**src/rtl/rc4_pkg.sv**
```systemverilog
// Shared RC4 keystream generator types and default sizing.
package rc4_pkg;
   localparam int RC4_WORD_W  = 4;
   localparam int RC4_KEY_MAX = 16;

   typedef enum logic [1:0] {
      ST_IDLE,
      ST_INIT,
      ST_KSA,
      ST_GEN
   } rc4_state_e;
endpackage

```
**src/rtl/rc4_sbox.sv**
```systemverilog
// RC4 permutation store: two combinational read ports whose indices double as the
// swap write addresses, a post-swap lookup port and a registered debug read.
module rc4_sbox #(
   parameter int WORD_W = 4
) (
   input  logic              clk,
   input  logic              reset_1,
   input  logic [WORD_W-1:0] idx_a,
   input  logic [WORD_W-1:0] idx_b,
   output logic [WORD_W-1:0] data_a,
   output logic [WORD_W-1:0] data_b,
   input  logic              we_a,
   input  logic [WORD_W-1:0] wd_a,
   input  logic              we_b,
   input  logic [WORD_W-1:0] wd_b,
   input  logic [WORD_W-1:0] lk_idx,
   output logic [WORD_W-1:0] lk_data,
   input  logic [WORD_W-1:0] rd_addr,
   output logic [WORD_W-1:0] rd_data
);
   localparam int N = 1 << WORD_W;

   logic [WORD_W-1:0] mem [N];

   assign data_a = mem[idx_a];
   assign data_b = mem[idx_b];

   // Lookup sees the array as it will be after this cycle's swap of idx_a/idx_b.
   assign lk_data = (lk_idx == idx_a) ? mem[idx_b] :
                    (lk_idx == idx_b) ? mem[idx_a] : mem[lk_idx];

   always_ff @(posedge clk) begin
      if (we_a) mem[idx_a] <= wd_a;
      if (we_b) mem[idx_b] <= wd_b;
   end

   always_ff @(posedge clk) begin
      if (reset_1) rd_data <= '0;
      else         rd_data <= mem[rd_addr];
   end
endmodule

```
**src/rtl/rc4_keystream_gen.sv**
```systemverilog
// RC4 keystream generator: key register file, S-box init, key scheduling and a
// one-word-per-cycle output stage with valid/ready back-pressure.
//
//   state   | meaning
//   --------+---------------------------------------------------
//   IDLE    | waiting for start, key writes allowed
//   INIT    | N cycles writing S[c] = c
//   KSA     | N cycles of key-scheduling swaps
//   GEN     | producing keystream, key writes and restart allowed
module rc4_keystream_gen
   import rc4_pkg::*;
#(
   parameter int WORD_W  = RC4_WORD_W,
   parameter int KEY_MAX = RC4_KEY_MAX
) (
   input  logic                         clk,
   input  logic                         reset_1,
   input  logic                         key_we,
   input  logic [$clog2(KEY_MAX)-1:0]   key_addr,
   input  logic [WORD_W-1:0]            key_data,
   input  logic [$clog2(KEY_MAX):0]     key_len,
   input  logic                         start,
   output logic                         ks_valid,
   input  logic                         ks_ready,
   output logic [WORD_W-1:0]            ks_data,
   output logic                         busy,
   input  logic [WORD_W-1:0]            rd_addr,
   output logic [WORD_W-1:0]            rd_data
);
   localparam int KA_W = $clog2(KEY_MAX);
   localparam int KL_W = KA_W + 1;
   localparam logic [KL_W-1:0] KEY_MAX_L = KL_W'(KEY_MAX);

   rc4_state_e        state, state_nx;
   logic [WORD_W-1:0] i, i_nx, j, j_nx;
   logic [KA_W-1:0]   k, k_nx, len_m1, len_m1_nx, len_m1_start;
   logic              ks_valid_nx;
   logic [WORD_W-1:0] ks_data_nx;
   logic [WORD_W-1:0] key_q [KEY_MAX];

   logic [WORD_W-1:0] ra_idx, ra_data, rb_data, j_step, lk_idx, lk_data;
   logic [WORD_W-1:0] sb_wd_a, sb_wd_b;
   logic              sb_we_a, sb_we_b, start_ok, key_open;

   assign key_open = (state == ST_IDLE) || (state == ST_GEN);
   assign start_ok = start && key_open;
   assign busy     = (state == ST_INIT) || (state == ST_KSA);

   assign len_m1_start = (key_len == '0 || key_len > KEY_MAX_L) ? KA_W'(KEY_MAX - 1)
                                                                : KA_W'(key_len - 1'b1);

   // Port A reads S[i] while scheduling, S[i+1] while generating; port B follows j.
   assign ra_idx = (state == ST_GEN) ? i + 1'b1 : i;
   assign j_step = j + ra_data + ((state == ST_KSA) ? key_q[k] : '0);
   assign lk_idx = ra_data + rb_data;

   rc4_sbox #(.WORD_W(WORD_W)) u_sbox (
      .clk     (clk),
      .reset_1 (reset_1),
      .idx_a   (ra_idx),
      .idx_b   (j_step),
      .data_a  (ra_data),
      .data_b  (rb_data),
      .we_a    (sb_we_a & ~reset_1),
      .wd_a    (sb_wd_a),
      .we_b    (sb_we_b & ~reset_1),
      .wd_b    (sb_wd_b),
      .lk_idx  (lk_idx),
      .lk_data (lk_data),
      .rd_addr (rd_addr),
      .rd_data (rd_data)
   );

   always_comb begin
      state_nx    = state;
      i_nx        = i;
      j_nx        = j;
      k_nx        = k;
      len_m1_nx   = len_m1;
      ks_valid_nx = ks_valid;
      ks_data_nx  = ks_data;
      sb_we_a     = 1'b0;
      sb_we_b     = 1'b0;
      sb_wd_a     = rb_data;
      sb_wd_b     = ra_data;
      if (start_ok) begin
         state_nx    = ST_INIT;
         i_nx        = '0;
         j_nx        = '0;
         k_nx        = '0;
         len_m1_nx   = len_m1_start;
         ks_valid_nx = 1'b0;
      end else begin
         unique case (state)
            ST_INIT: begin
               sb_we_a = 1'b1;
               sb_wd_a = i;
               i_nx    = i + 1'b1;
               if (i == '1) state_nx = ST_KSA;
            end
            ST_KSA: begin
               sb_we_a = 1'b1;
               sb_we_b = 1'b1;
               i_nx    = i + 1'b1;
               j_nx    = j_step;
               k_nx    = (k == len_m1) ? '0 : k + 1'b1;
               if (i == '1) begin
                  state_nx = ST_GEN;
                  j_nx     = '0;
               end
            end
            ST_GEN: begin
               if (!ks_valid || ks_ready) begin
                  sb_we_a     = 1'b1;
                  sb_we_b     = 1'b1;
                  i_nx        = ra_idx;
                  j_nx        = j_step;
                  ks_data_nx  = lk_data;
                  ks_valid_nx = 1'b1;
               end
            end
            default: ;
         endcase
      end
   end

   always_ff @(posedge clk) begin
      if (reset_1) begin
         state    <= ST_IDLE;
         i        <= '0;
         j        <= '0;
         k        <= '0;
         len_m1   <= '0;
         ks_valid <= 1'b0;
         ks_data  <= '0;
      end else begin
         state    <= state_nx;
         i        <= i_nx;
         j        <= j_nx;
         k        <= k_nx;
         len_m1   <= len_m1_nx;
         ks_valid <= ks_valid_nx;
         ks_data  <= ks_data_nx;
      end
   end

   // Key contents survive reset; only the write strobe is blocked by it.
   always_ff @(posedge clk) begin
      if (!reset_1 && key_we && key_open) key_q[key_addr] <= key_data;
   end
endmodule

```
**config.mk**
```make
export PLATFORM = ihp-sg13g2
export DESIGN_NAME = rc4_keystream_gen
export DESIGN_NICKNAME = d
export VERILOG_FILES = /design/src/rtl/rc4_pkg.sv /design/src/rtl/rc4_sbox.sv /design/src/rtl/rc4_keystream_gen.sv
export SDC_FILE = /design/constraint.sdc
export NUM_CORES = 1
export LEC_CHECK = 0
export ABC_AREA = 1
export BUFFER_PORTS_ARGS = -buffer_cell sg13g2_buf_2
export CORE_MARGIN = 25
export CORE_UTILIZATION = 28
export CTS_CLUSTER_DIAMETER = 50
export DETAILED_ROUTE_END_ITERATION = 10
export PLACE_DENSITY = 0.41
export SETUP_SLACK_MARGIN = 0.5
export SKIP_CTS_REPAIR_TIMING = 1
export SKIP_LAST_GASP = 1
export SYNTH_ARGS = -nofsm -noshare
export SYNTH_HDL_FRONTEND = slang
export SYNTH_SLANG_ARGS = --single-unit
```
**constraint.sdc**
```tcl
create_clock -name clk -period 2.9 [get_ports clk]
set_input_delay 0.58 -clock clk [delete_from_list [all_inputs] [get_ports clk]]
set_output_delay 0.58 -clock clk [all_outputs]
set_load 0.05 [all_outputs]
```
==> results of run 1 <==
[final timing paths]
check	from	endpoint	slack, ns	depth (start not counted)
setup / recovery	i[0]	ks_data[1]	-0.52	37
hold / removal	key_q[14][3]	key_q[14][3]	0.29	2
setup reg to reg	i[0]	ks_data[1]	-0.52	37
hold reg to reg	key_q[14][3]	key_q[14][3]	0.29	2
[cells in the mapped netlist, drive strengths merged]
library cell / instances
nor3: 18
nor2: 136
a22oi: 87
nand3: 177
and2: 4
buf: 83
inv: 128
a221oi: 5
nand3b: 1
nor2b: 21
a21oi: 76
dfrbpq: 159
tiehi: 1
xor2: 5
o21ai: 169
xnor2: 25
nand2b: 22
nand4: 4
nand2: 484
[flip-flops by register name (all words and copies together) (netlist names), named ones only]
signal and cells:
state 2, ks_data 4, j 4, u_sbox.rd_data 4, len_m1 4, key_q 64, i 4, u_sbox.mem 64
ks_valid 1, k 4
[power groups by stage]
stage	Sequential, mW	Clock [mW]	Combinational, mW
floorplan	3.28	0	0.614
global placement	3.28	0	1.07
detailed placement	3.28	0	1.07
CTS	3.26	2.46	1.07
global route	3.27	2.57	1.33
finish	3.26	2.42	1.22
[stage by stage]
step	TNS [ns]	hold WS, ns	utilization, %	total power [mW]
after floorplan	0	0.266	-	3.89
after global placement	-16.02	0.278	34.3	4.35
after detailed placement	-13.87	0.281	34.3	4.35
after global routing	-13.45	0.303	38.4	7.17
final	-2.89	0.286	38.4	6.89
after CTS	-15.12	0.290	36.5	6.79
[layout by cell type (no fill, tap or decap)]
cell type	Yosys	routed
nand3_1	177	177
nand2_1	457	400
nand2_2	27	84
xnor2_1	25	25
nor2_1	117	98
a21oi_1	71	53
nor2b_2	0	1
buf_4	15	25
nor3_1	18	18
buf_1	40	299
nor2_2	19	38
inv_1	120	110
and2_1	4	4
nand4_1	4	4
o21ai_1	169	169
a221oi_1	5	5
inv_4	3	5
buf_8	12	89
a21oi_2	5	23
xor2_1	5	5
inv_2	5	14
dfrbpq_2	0	4
nand2b_1	22	22
nand3b_1	1	1
buf_16	0	20
tiehi	1	159
buf_2	16	93
dfrbpq_1	159	155
nor2b_1	21	20
a22oi_1	87	87
[cell families (layout without fill, tap and decap cells)]
kind of cell	Yosys count	count (layout)	synth area share, %
buf+inv	211	655	8.26
flops	159	159	38.8
other cells	1	159	0.0362
compound gates	337	337	16.3
simple gates	867	867	34.5
xor+xnor	30	30	2.17
[layer usage]
layer | vias up | share of wire, % | routed length, um | track usage (%)
Metal1 | 6497 | - | - | -
Metal2 | 5967 | 49 | 31800 | 18.8
Metal3 | 373 | 46 | 29500 | 13.8
Metal4 | 5 | 5.0 | 3260 | 0.466
Metal5 | - | 0.017 | 11 | 0
[cell type report]
type	count	area, um^2
multi-input cells	1234	11000
fillers	4785	43500
flip-flops and latches	159	7800
inverters	128	749
tie cells	159	1150
clock buffers	49	1500
clock inverters	1	5.44
repair buffers	477	4880
[worst max-delay path: cells and delay by family (launching register included)]
family                    cells  cell delay, ns
buffers and inverters        10            0.95
DFF                           1            0.20
and+or+nand+nor              24            1.77
AOI/OAI and AO/OA             2            0.22
xor gates and xnor gates      1            0.15
==> reports/metrics.cfg, run 1 <==
[power_and_ir_drop]
power_leakage_nw=2830
power_frac_seq_pct=47.3
power.density_nw_per_um2=254
power.share.clock_pct=35.1
intPower_mw=5.35
swShare_pct=22.3
comb_power_share_pct=17.6
switchingPower_mw=1.54
vdd_drop_max_v=0.00828

[job]
drv_cap=0

[cells_and_area]
drive_gt1_share_pct=17.9
fin_area_um2=27100
fin_cells=2207
antennaDiodeCount=0
num-nets-final=2230
area_growth_pct=34.9

[global_route]
grt_util_all_layers_pct=8.14
overflow=0
grt_first_pass_wirelength_um=92400
grt_pass1_vias=12600
grt_max_degree=17
antenna_found_initial=0

[routing]
drt-vias-per-instance=5.82
vias=12800
drc=0
drt-wirelength-per-cell_um=29.3
drt-total-wl_um=64700
ant_nets=0
drt_first_pass_iters=4
drt_iter0_drc=826

[timing]
finClkSkew_ns=0.00948
max_freq_mhz=292
finalHoldViolations=0
drv_slew=0
min_period_over_period_pct=118
max_slew.worst_pin.slew_ns=0.360
rsz0062_at_grt=true
drv_fanout=1
setup_viol=34
setup_ws_ns=-0.522
fin_crit_ns=3.42
max-slew-margin-rel_pct=85.6

[worst_setup_path]
crit_arrival_ns=3.67
worstSetupPathType=flop to flop
cp_slowest_cell=dfrbpq_2
cp_slowest_stage_delay_ns=0.20
cp-start-kind=flop
endpoint_kind=flop
cp_max_fo=7
required_ns=3.15
cpMostUsedCell=nand2_1

[hold_path]
hold_path.class=flop to flop

[die]
die_y_um=318
initial_core_util_pct=28.4
rows=70
core_area_um2=70600
dieArea_um2=101000
boundaryPins=32
nWellTaps=0
dieWidth_um=318

[yosys]
synthTopCellsByArea=dfrbpq_1, nand2_1, nand3_1
yosysTopAreaCellShare_pct=38.8
synth_cell_type_count=27
ys.warnings.count=1
yosysSeqAreaShare_pct=38.8
synth_top_area_cell=dfrbpq_1
syn_area_per_cell_um2=12.5
synth-seq-cells=159
synth_area_um2=20100
synthCells=1605

[cts]
numCtsBuffers=49
cts_buffer_depth=3
clk_pin_slew_ns=0.03
cts.sinks=159
root_buffer=buf_8
cts_tree=done
clock_latency_ns=0.39
htreeDepth=5

[placement]
dpl_cell_area_um2=24200
gp_congestion=0.587
placed_cells=2110
hpwl_um=51900
portBuffers=31
place_worst_setup_slack_ns=-0.665

[status]
outcome=finished, violations left
violations=fanout limit, setup timing

No activity file was read; power rests on OpenSTA's default activity.
==> run 2: changes to the inputs <==
SYNTH_HIERARCHICAL = 1   (was not set)
==> reports/metrics.cfg, run 2 <==
[cells_and_area]
drive_gt1_share_pct=17.9  ; -0.056 points
multi_input_area_um2=10800  ; -2.3%
area_growth_pct=34.7
reg.largest.list=key_q: 64 flops, u_sbox/mem: 64 flops
ff_latch_area_um2=7790  ; about the same
n_fill_cell=4738  ; -0.98%
num-nets-final=2209  ; -0.94%
fin_cells=2186  ; -0.95%
fin_area_um2=27200  ; +0.36%
final_cell_mix=buf_1, nand2_1, nand3_1, o21ai_1, tiehi
mostFrequentLayoutCell=buf_1
antennaDiodeCount=0  ; unchanged

[global_route]
grt_first_pass_wirelength_um=88300  ; -4.5%
grt_util_all_layers_pct=7.75  ; -0.39 points
grt_max_degree=17  ; unchanged
grt_pass1_vias=12000  ; -5.1%
antenna_found_initial=0  ; unchanged
overflow=0  ; unchanged

[routing]
drt_iter0_drc=635  ; -23%
ant_nets=0  ; unchanged
vias=12200  ; -4.7%
drt-vias-per-instance=5.60  ; -3.8%
drc=0  ; unchanged
metal3_length_um=29300  ; -0.73%
dr_wl_metal4_um=2270  ; -30%
drt_first_pass_iters=5  ; +1
drt-total-wl_um=61600  ; -4.8%
wl_metal2_um=29900  ; -6.0%
drt-wirelength-per-cell_um=28.2  ; -3.8%

[yosys]
synth_area_um2=20200  ; +0.51%
yosysSeqAreaShare_pct=38.6  ; -0.20 points
synth_ff_type=dfrbpq_1
syn_area_per_cell_um2=12.8  ; +2.6%
synth_cell_type_count=33  ; +22%
synth_top_area_cell=dfrbpq_1
synthCells=1573  ; -2.0%
yosysTopAreaCellShare_pct=38.6  ; -0.20 points
ys.warnings.count=4  ; +3
synth_commonest_cells=nand2_1, nand3_1, o21ai_1
synth-seq-cells=159  ; unchanged
synth.most_common_cell=nand2_1
synthTopCellsByArea=dfrbpq_1, nand2_1, nand3_1

[timing]
max-slew-margin-rel_pct=87.2  ; +1.6 points
setup_ws_ns=-1.02  ; -0.496 ns
min_period_over_period_pct=135  ; +17 points
fin_crit_ns=3.92  ; +0.496 ns
drv_slew=0  ; unchanged
finClkSkew_ns=0.0165  ; +0.00698 ns
finalHoldViolations=0  ; unchanged
fin_tns_setup_ns=-23.71  ; -20.82 ns
max_slew.worst_pin.slew_ns=0.320  ; -0.0403 ns
max_freq_mhz=255  ; -13%
drv_fanout=1  ; unchanged
fin_hold_ws_ns=0.287  ; +0.000940 ns
rsz0062_at_grt=true
setup_viol=69  ; +100%

[placement]
hpwl_um=49700  ; -4.2%
dpl_cell_area_um2=24300  ; +0.37%
portBuffers=31  ; unchanged
placed_cells=2068  ; -2.0%
gp_congestion=0.498  ; -15%

[cts]
cts_buffer_depth=3  ; unchanged
cts_tree=done
numCtsBuffers=49  ; unchanged
htreeDepth=5  ; unchanged
root_buffer=buf_8
clk_pin_slew_ns=0.03  ; about the same
clock_latency_ns=0.39  ; about the same
cts.sinks=159  ; unchanged

[worst_setup_path]
cp_max_fo=7  ; unchanged
worstSetupPathType=flop to flop
endpoint_kind=flop
required_ns=3.16  ; about the same
cp-start-kind=flop
cp_slowest_cell=dfrbpq_2
cpMostUsedCell=buf_1
cp_slowest_stage_delay_ns=0.19  ; about the same
crit_arrival_ns=4.18  ; +0.51 ns
cp_top_family=buffers and inverters
path_buf_inv=31  ; +21

[die]
dieArea_um2=101000  ; +0.43%
initial_core_util_pct=28.5  ; +0.041 points
boundaryPins=32  ; unchanged
core_area_um2=70900  ; +0.36%
rows=70  ; unchanged
die_y_um=318  ; +0.21%
dieWidth_um=318  ; +0.21%
nWellTaps=0  ; unchanged

[power_and_ir_drop]
finalPower_mw=11.4  ; +65%
power_leakage_nw=2860  ; +1.2%
vdd_drop_max_v=0.0392  ; +370%
power.density_nw_per_um2=418  ; +64%

[status]
violations=fanout limit, setup timing
outcome=finished, violations left

[hold_path]
hold_path.class=flop to flop

[job]
drv_cap=0  ; unchanged

[run 2: per-stage QoR]
stage | util [%] | setup WS (ns)
final | 38.4 | -1.02
after global routing | 38.4 | -1.30
after CTS | 36.5 | -1.14
after detailed placement | 34.3 | -1.11
after global placement | 34.3 | -1.09
after floorplan | - | -0.608
[run 2: path summary, 6_finish.rpt]
| path | start | to | slack (ns) | depth (start not counted) |
|---|---|---|---|---|
| min reg2reg | ks_data[3] | ks_data[3] | 0.29 | 2 |
| max | state[1] | j[3] | -1.02 | 49 |
| min | ks_data[3] | ks_data[3] | 0.29 | 2 |
| max reg2reg | state[1] | j[3] | -1.02 | 49 |
[run 2: layout make-up]
type	count	area share, %
timing repair buffer	488	18.7
multi-input combinational	1178	39.5
tie	159	4.24
inverter	152	3.34
sequential	159	28.7
clock buffer	49	5.53
clock inverter	1	0.0200
[run 2: tightest hold or removal path: stages, from the launching register on]
cell and delay, ns:
dfrbpq_1 0.17, inv_1 0.03, a21oi_1 0.05
[run 2: cells by family (layout without fill, tap and decap cells)]
logic type | after synthesis | in the layout | synth area share, %
xor+xnor | 35 | 35 | 2.52
buf+inv | 234 | 690 | 9.77
compound gates | 335 | 335 | 16.1
flops | 159 | 159 | 38.6
other cells | 2 | 159 | 0.0719
simple gates | 807 | 807 | 32.9
mux | 1 | 1 | 0.0899
[run 2: where the power goes]
group          switching (mW)  internal [mW]
Sequential             0.0883           3.25
Combinational            2.90           2.68
Clock                   0.794           1.64
[run 2: routing by layer]
layer	share of wire (%)	GRT usage, %	vias up
Metal5	0.11	0	-
Metal4	3.7	0.175	7
Metal3	48	13.6	340
Metal2	49	17.5	5536
Metal1	-	-	6355
==> run 3: changes to the inputs <==
ABC_CLOCK_PERIOD_IN_PS = 4000   (was not set)
PLACE_DENSITY = 0.39   (was 0.41)
clock period = 4 ns   (was 2.9 ns; I/O delays follow)
==> reports/metrics.cfg, run 3 (synthesis results as in run 2) <==
[power_and_ir_drop]
intPower_mw=5.05  ; -33%
power_frac_seq_pct=32.0  ; +2.6 points
comb_power_share_pct=44.8  ; -4.3 points
power.share.clock_pct=23.2  ; +1.8 points
power.density_nw_per_um2=315  ; -25%
power_leakage_nw=3000  ; +5.0%
finalPower_mw=7.68  ; -32%
swShare_pct=34.3  ; +0.95 points
switchingPower_mw=2.63  ; -30%
vdd_drop_max_v=0.0161  ; -59%

[placement]
gp_congestion=0.524  ; +5.3%
portBuffers=31  ; unchanged
hpwl_um=48200  ; -3.0%

[worst_setup_path]
cp_slowest_cell=dfrbpq_2
endpoint_kind=flop
cp_max_fo=8  ; +1
required_ns=4.26  ; +1.10 ns
cp-start-kind=flop
cp_slowest_stage_delay_ns=0.19  ; about the same
cpMostUsedCell=nand2_2
path_buf_inv=9  ; -71%
crit_arrival_ns=4.19  ; about the same
worstSetupPathType=flop to flop
cp_top_family=simple AND/OR/NAND/NOR gates

[timing]
drv_fanout=1  ; unchanged
finClkSkew_ns=0.0210  ; +0.00458 ns
fin_hold_ws_ns=0.285  ; -0.00175 ns
setup_viol=0  ; -100%
finalHoldViolations=0  ; unchanged
min_period_over_period_pct=98.3  ; -37 points
rsz0062_at_grt=true
max_freq_mhz=254  ; -0.31%
drv_slew=0  ; unchanged
max_slew.worst_pin.slew_ns=0.544  ; +0.224 ns
max-slew-margin-rel_pct=78.3  ; -8.9 points
fin_crit_ns=3.93  ; +0.0121 ns

[cells_and_area]
antennaDiodeCount=0  ; unchanged
final_cell_mix=nand2_1, nand3_1, o21ai_1, tiehi, dfrbpq_1
post-route-util_pct=34.4  ; -3.9 points
num-nets-final=1951  ; -12%
mostFrequentLayoutCell=nand2_1
n_fill_cell=4817  ; +1.7%
area_growth_pct=20.9
reg.largest.list=key_q: 64 flops, u_sbox/mem: 64 flops
drive_gt1_share_pct=15.5  ; -2.4 points

[cts]
cts.sinks=159  ; unchanged
root_buffer=buf_8
cts_buffer_depth=3  ; unchanged
clk_pin_slew_ns=0.02  ; about the same
htreeDepth=5  ; unchanged
cts_tree=done
numCtsBuffers=49  ; unchanged
clock_latency_ns=0.40  ; about the same

[global_route]
grt_max_degree=17  ; unchanged
overflow=0  ; unchanged
grt_util_all_layers_pct=7.75  ; about the same
antenna_found_initial=0  ; unchanged
grt_pass1_vias=11600  ; -3.3%
grt_first_pass_wirelength_um=87400  ; -0.99%

[die]
dieArea_um2=101000  ; unchanged
die_y_um=318  ; unchanged
core_area_um2=70900  ; unchanged
boundaryPins=32  ; unchanged
initial_core_util_pct=28.5  ; unchanged
dieWidth_um=318  ; unchanged
nWellTaps=0  ; unchanged
rows=70  ; unchanged

[status]
outcome=finished, violations left
violations=fanout limit

[job]
drv_cap=0  ; unchanged

[routing]
drt_first_pass_iters=4  ; -1
drt-wirelength-per-cell_um=31.1  ; +11%
ant_nets=0  ; unchanged
vias=11300  ; -7.9%
drt_iter0_drc=637  ; +0.31%
drt-total-wl_um=60100  ; -2.4%
drt-vias-per-instance=5.84  ; +4.4%
drc=0  ; unchanged

[hold_path]
hold_path.class=flop to flop

## run 3: area by class of cell
class | instances | area [um^2] | area share, %
Multi-Input combinational cell | 1178 | 10600 | 43.5
Sequential cell | 159 | 7790 | 32.0
Timing Repair Buffer | 230 | 2400 | 9.85
Clock buffer | 51 | 1520 | 6.23
Tie cell | 159 | 1150 | 4.73
Inverter | 152 | 911 | 3.73
Clock inverter | 1 | 5.44 | 0.0223
## run 3: per-stage QoR
| step | setup TNS, ns | area (um^2) | setup WS (ns) | cells |
|---|---|---|---|---|
| 6_report | 0 | 24400 | 0.0694 | 1930 |
| 5_1_grt | -1.02 | 24400 | -0.269 | 1930 |
| 4_1_cts | -0.785 | 23500 | -0.222 | 1894 |
| 3_5_place_dp | -0.717 | 22000 | -0.200 | 1842 |
| 3_3_place_gp | -0.559 | 22000 | -0.167 | 1842 |
| 2_1_floorplan | 0 | 21400 | 0.492 | 1730 |
## run 3: path summary, 6_finish.rpt
| kind | slack [ns] | depth (start not counted) | endpoint | start |
|---|---|---|---|---|
| setup / recovery | 0.07 | 40 | ks_data[3] | state[1] |
| hold / removal | 0.29 | 2 | ks_data[0] | ks_data[0] |
| setup reg to reg | 0.07 | 40 | ks_data[3] | state[1] |
| hold reg to reg | 0.29 | 2 | ks_data[0] | ks_data[0] |
## run 3: power groups by stage
| stage | sequential, mW | clock [mW] | combinational (mW) |
|---|---|---|---|
| 6_report | 2.46 | 1.78 | 3.44 |
| 5_1_grt | 2.47 | 1.91 | 3.76 |
| 4_1_cts | 2.46 | 1.82 | 2.90 |
| 3_5_place_dp | 2.47 | 0 | 2.89 |
| 3_3_place_gp | 2.47 | 0 | 2.91 |
| 2_1_floorplan | 2.43 | 0 | 1.93 |
## run 3: layer usage
| metal | wire length (um) | global-route usage (%) |
|---|---|---|
| Metal4 | 1500 | 0.0540 |
| Metal5 | 156 | 0 |
| Metal2 | 26000 | 15.7 |
| Metal3 | 32400 | 15.2 |
## run 3: worst register-to-register path: cells and delay by family (launching register included)
kind	cells	stage delay [ns]
compound gates	4	0.42
buf+inv	9	0.89
flops	1	0.19
xor+xnor	4	0.50
simple gates	23	1.83
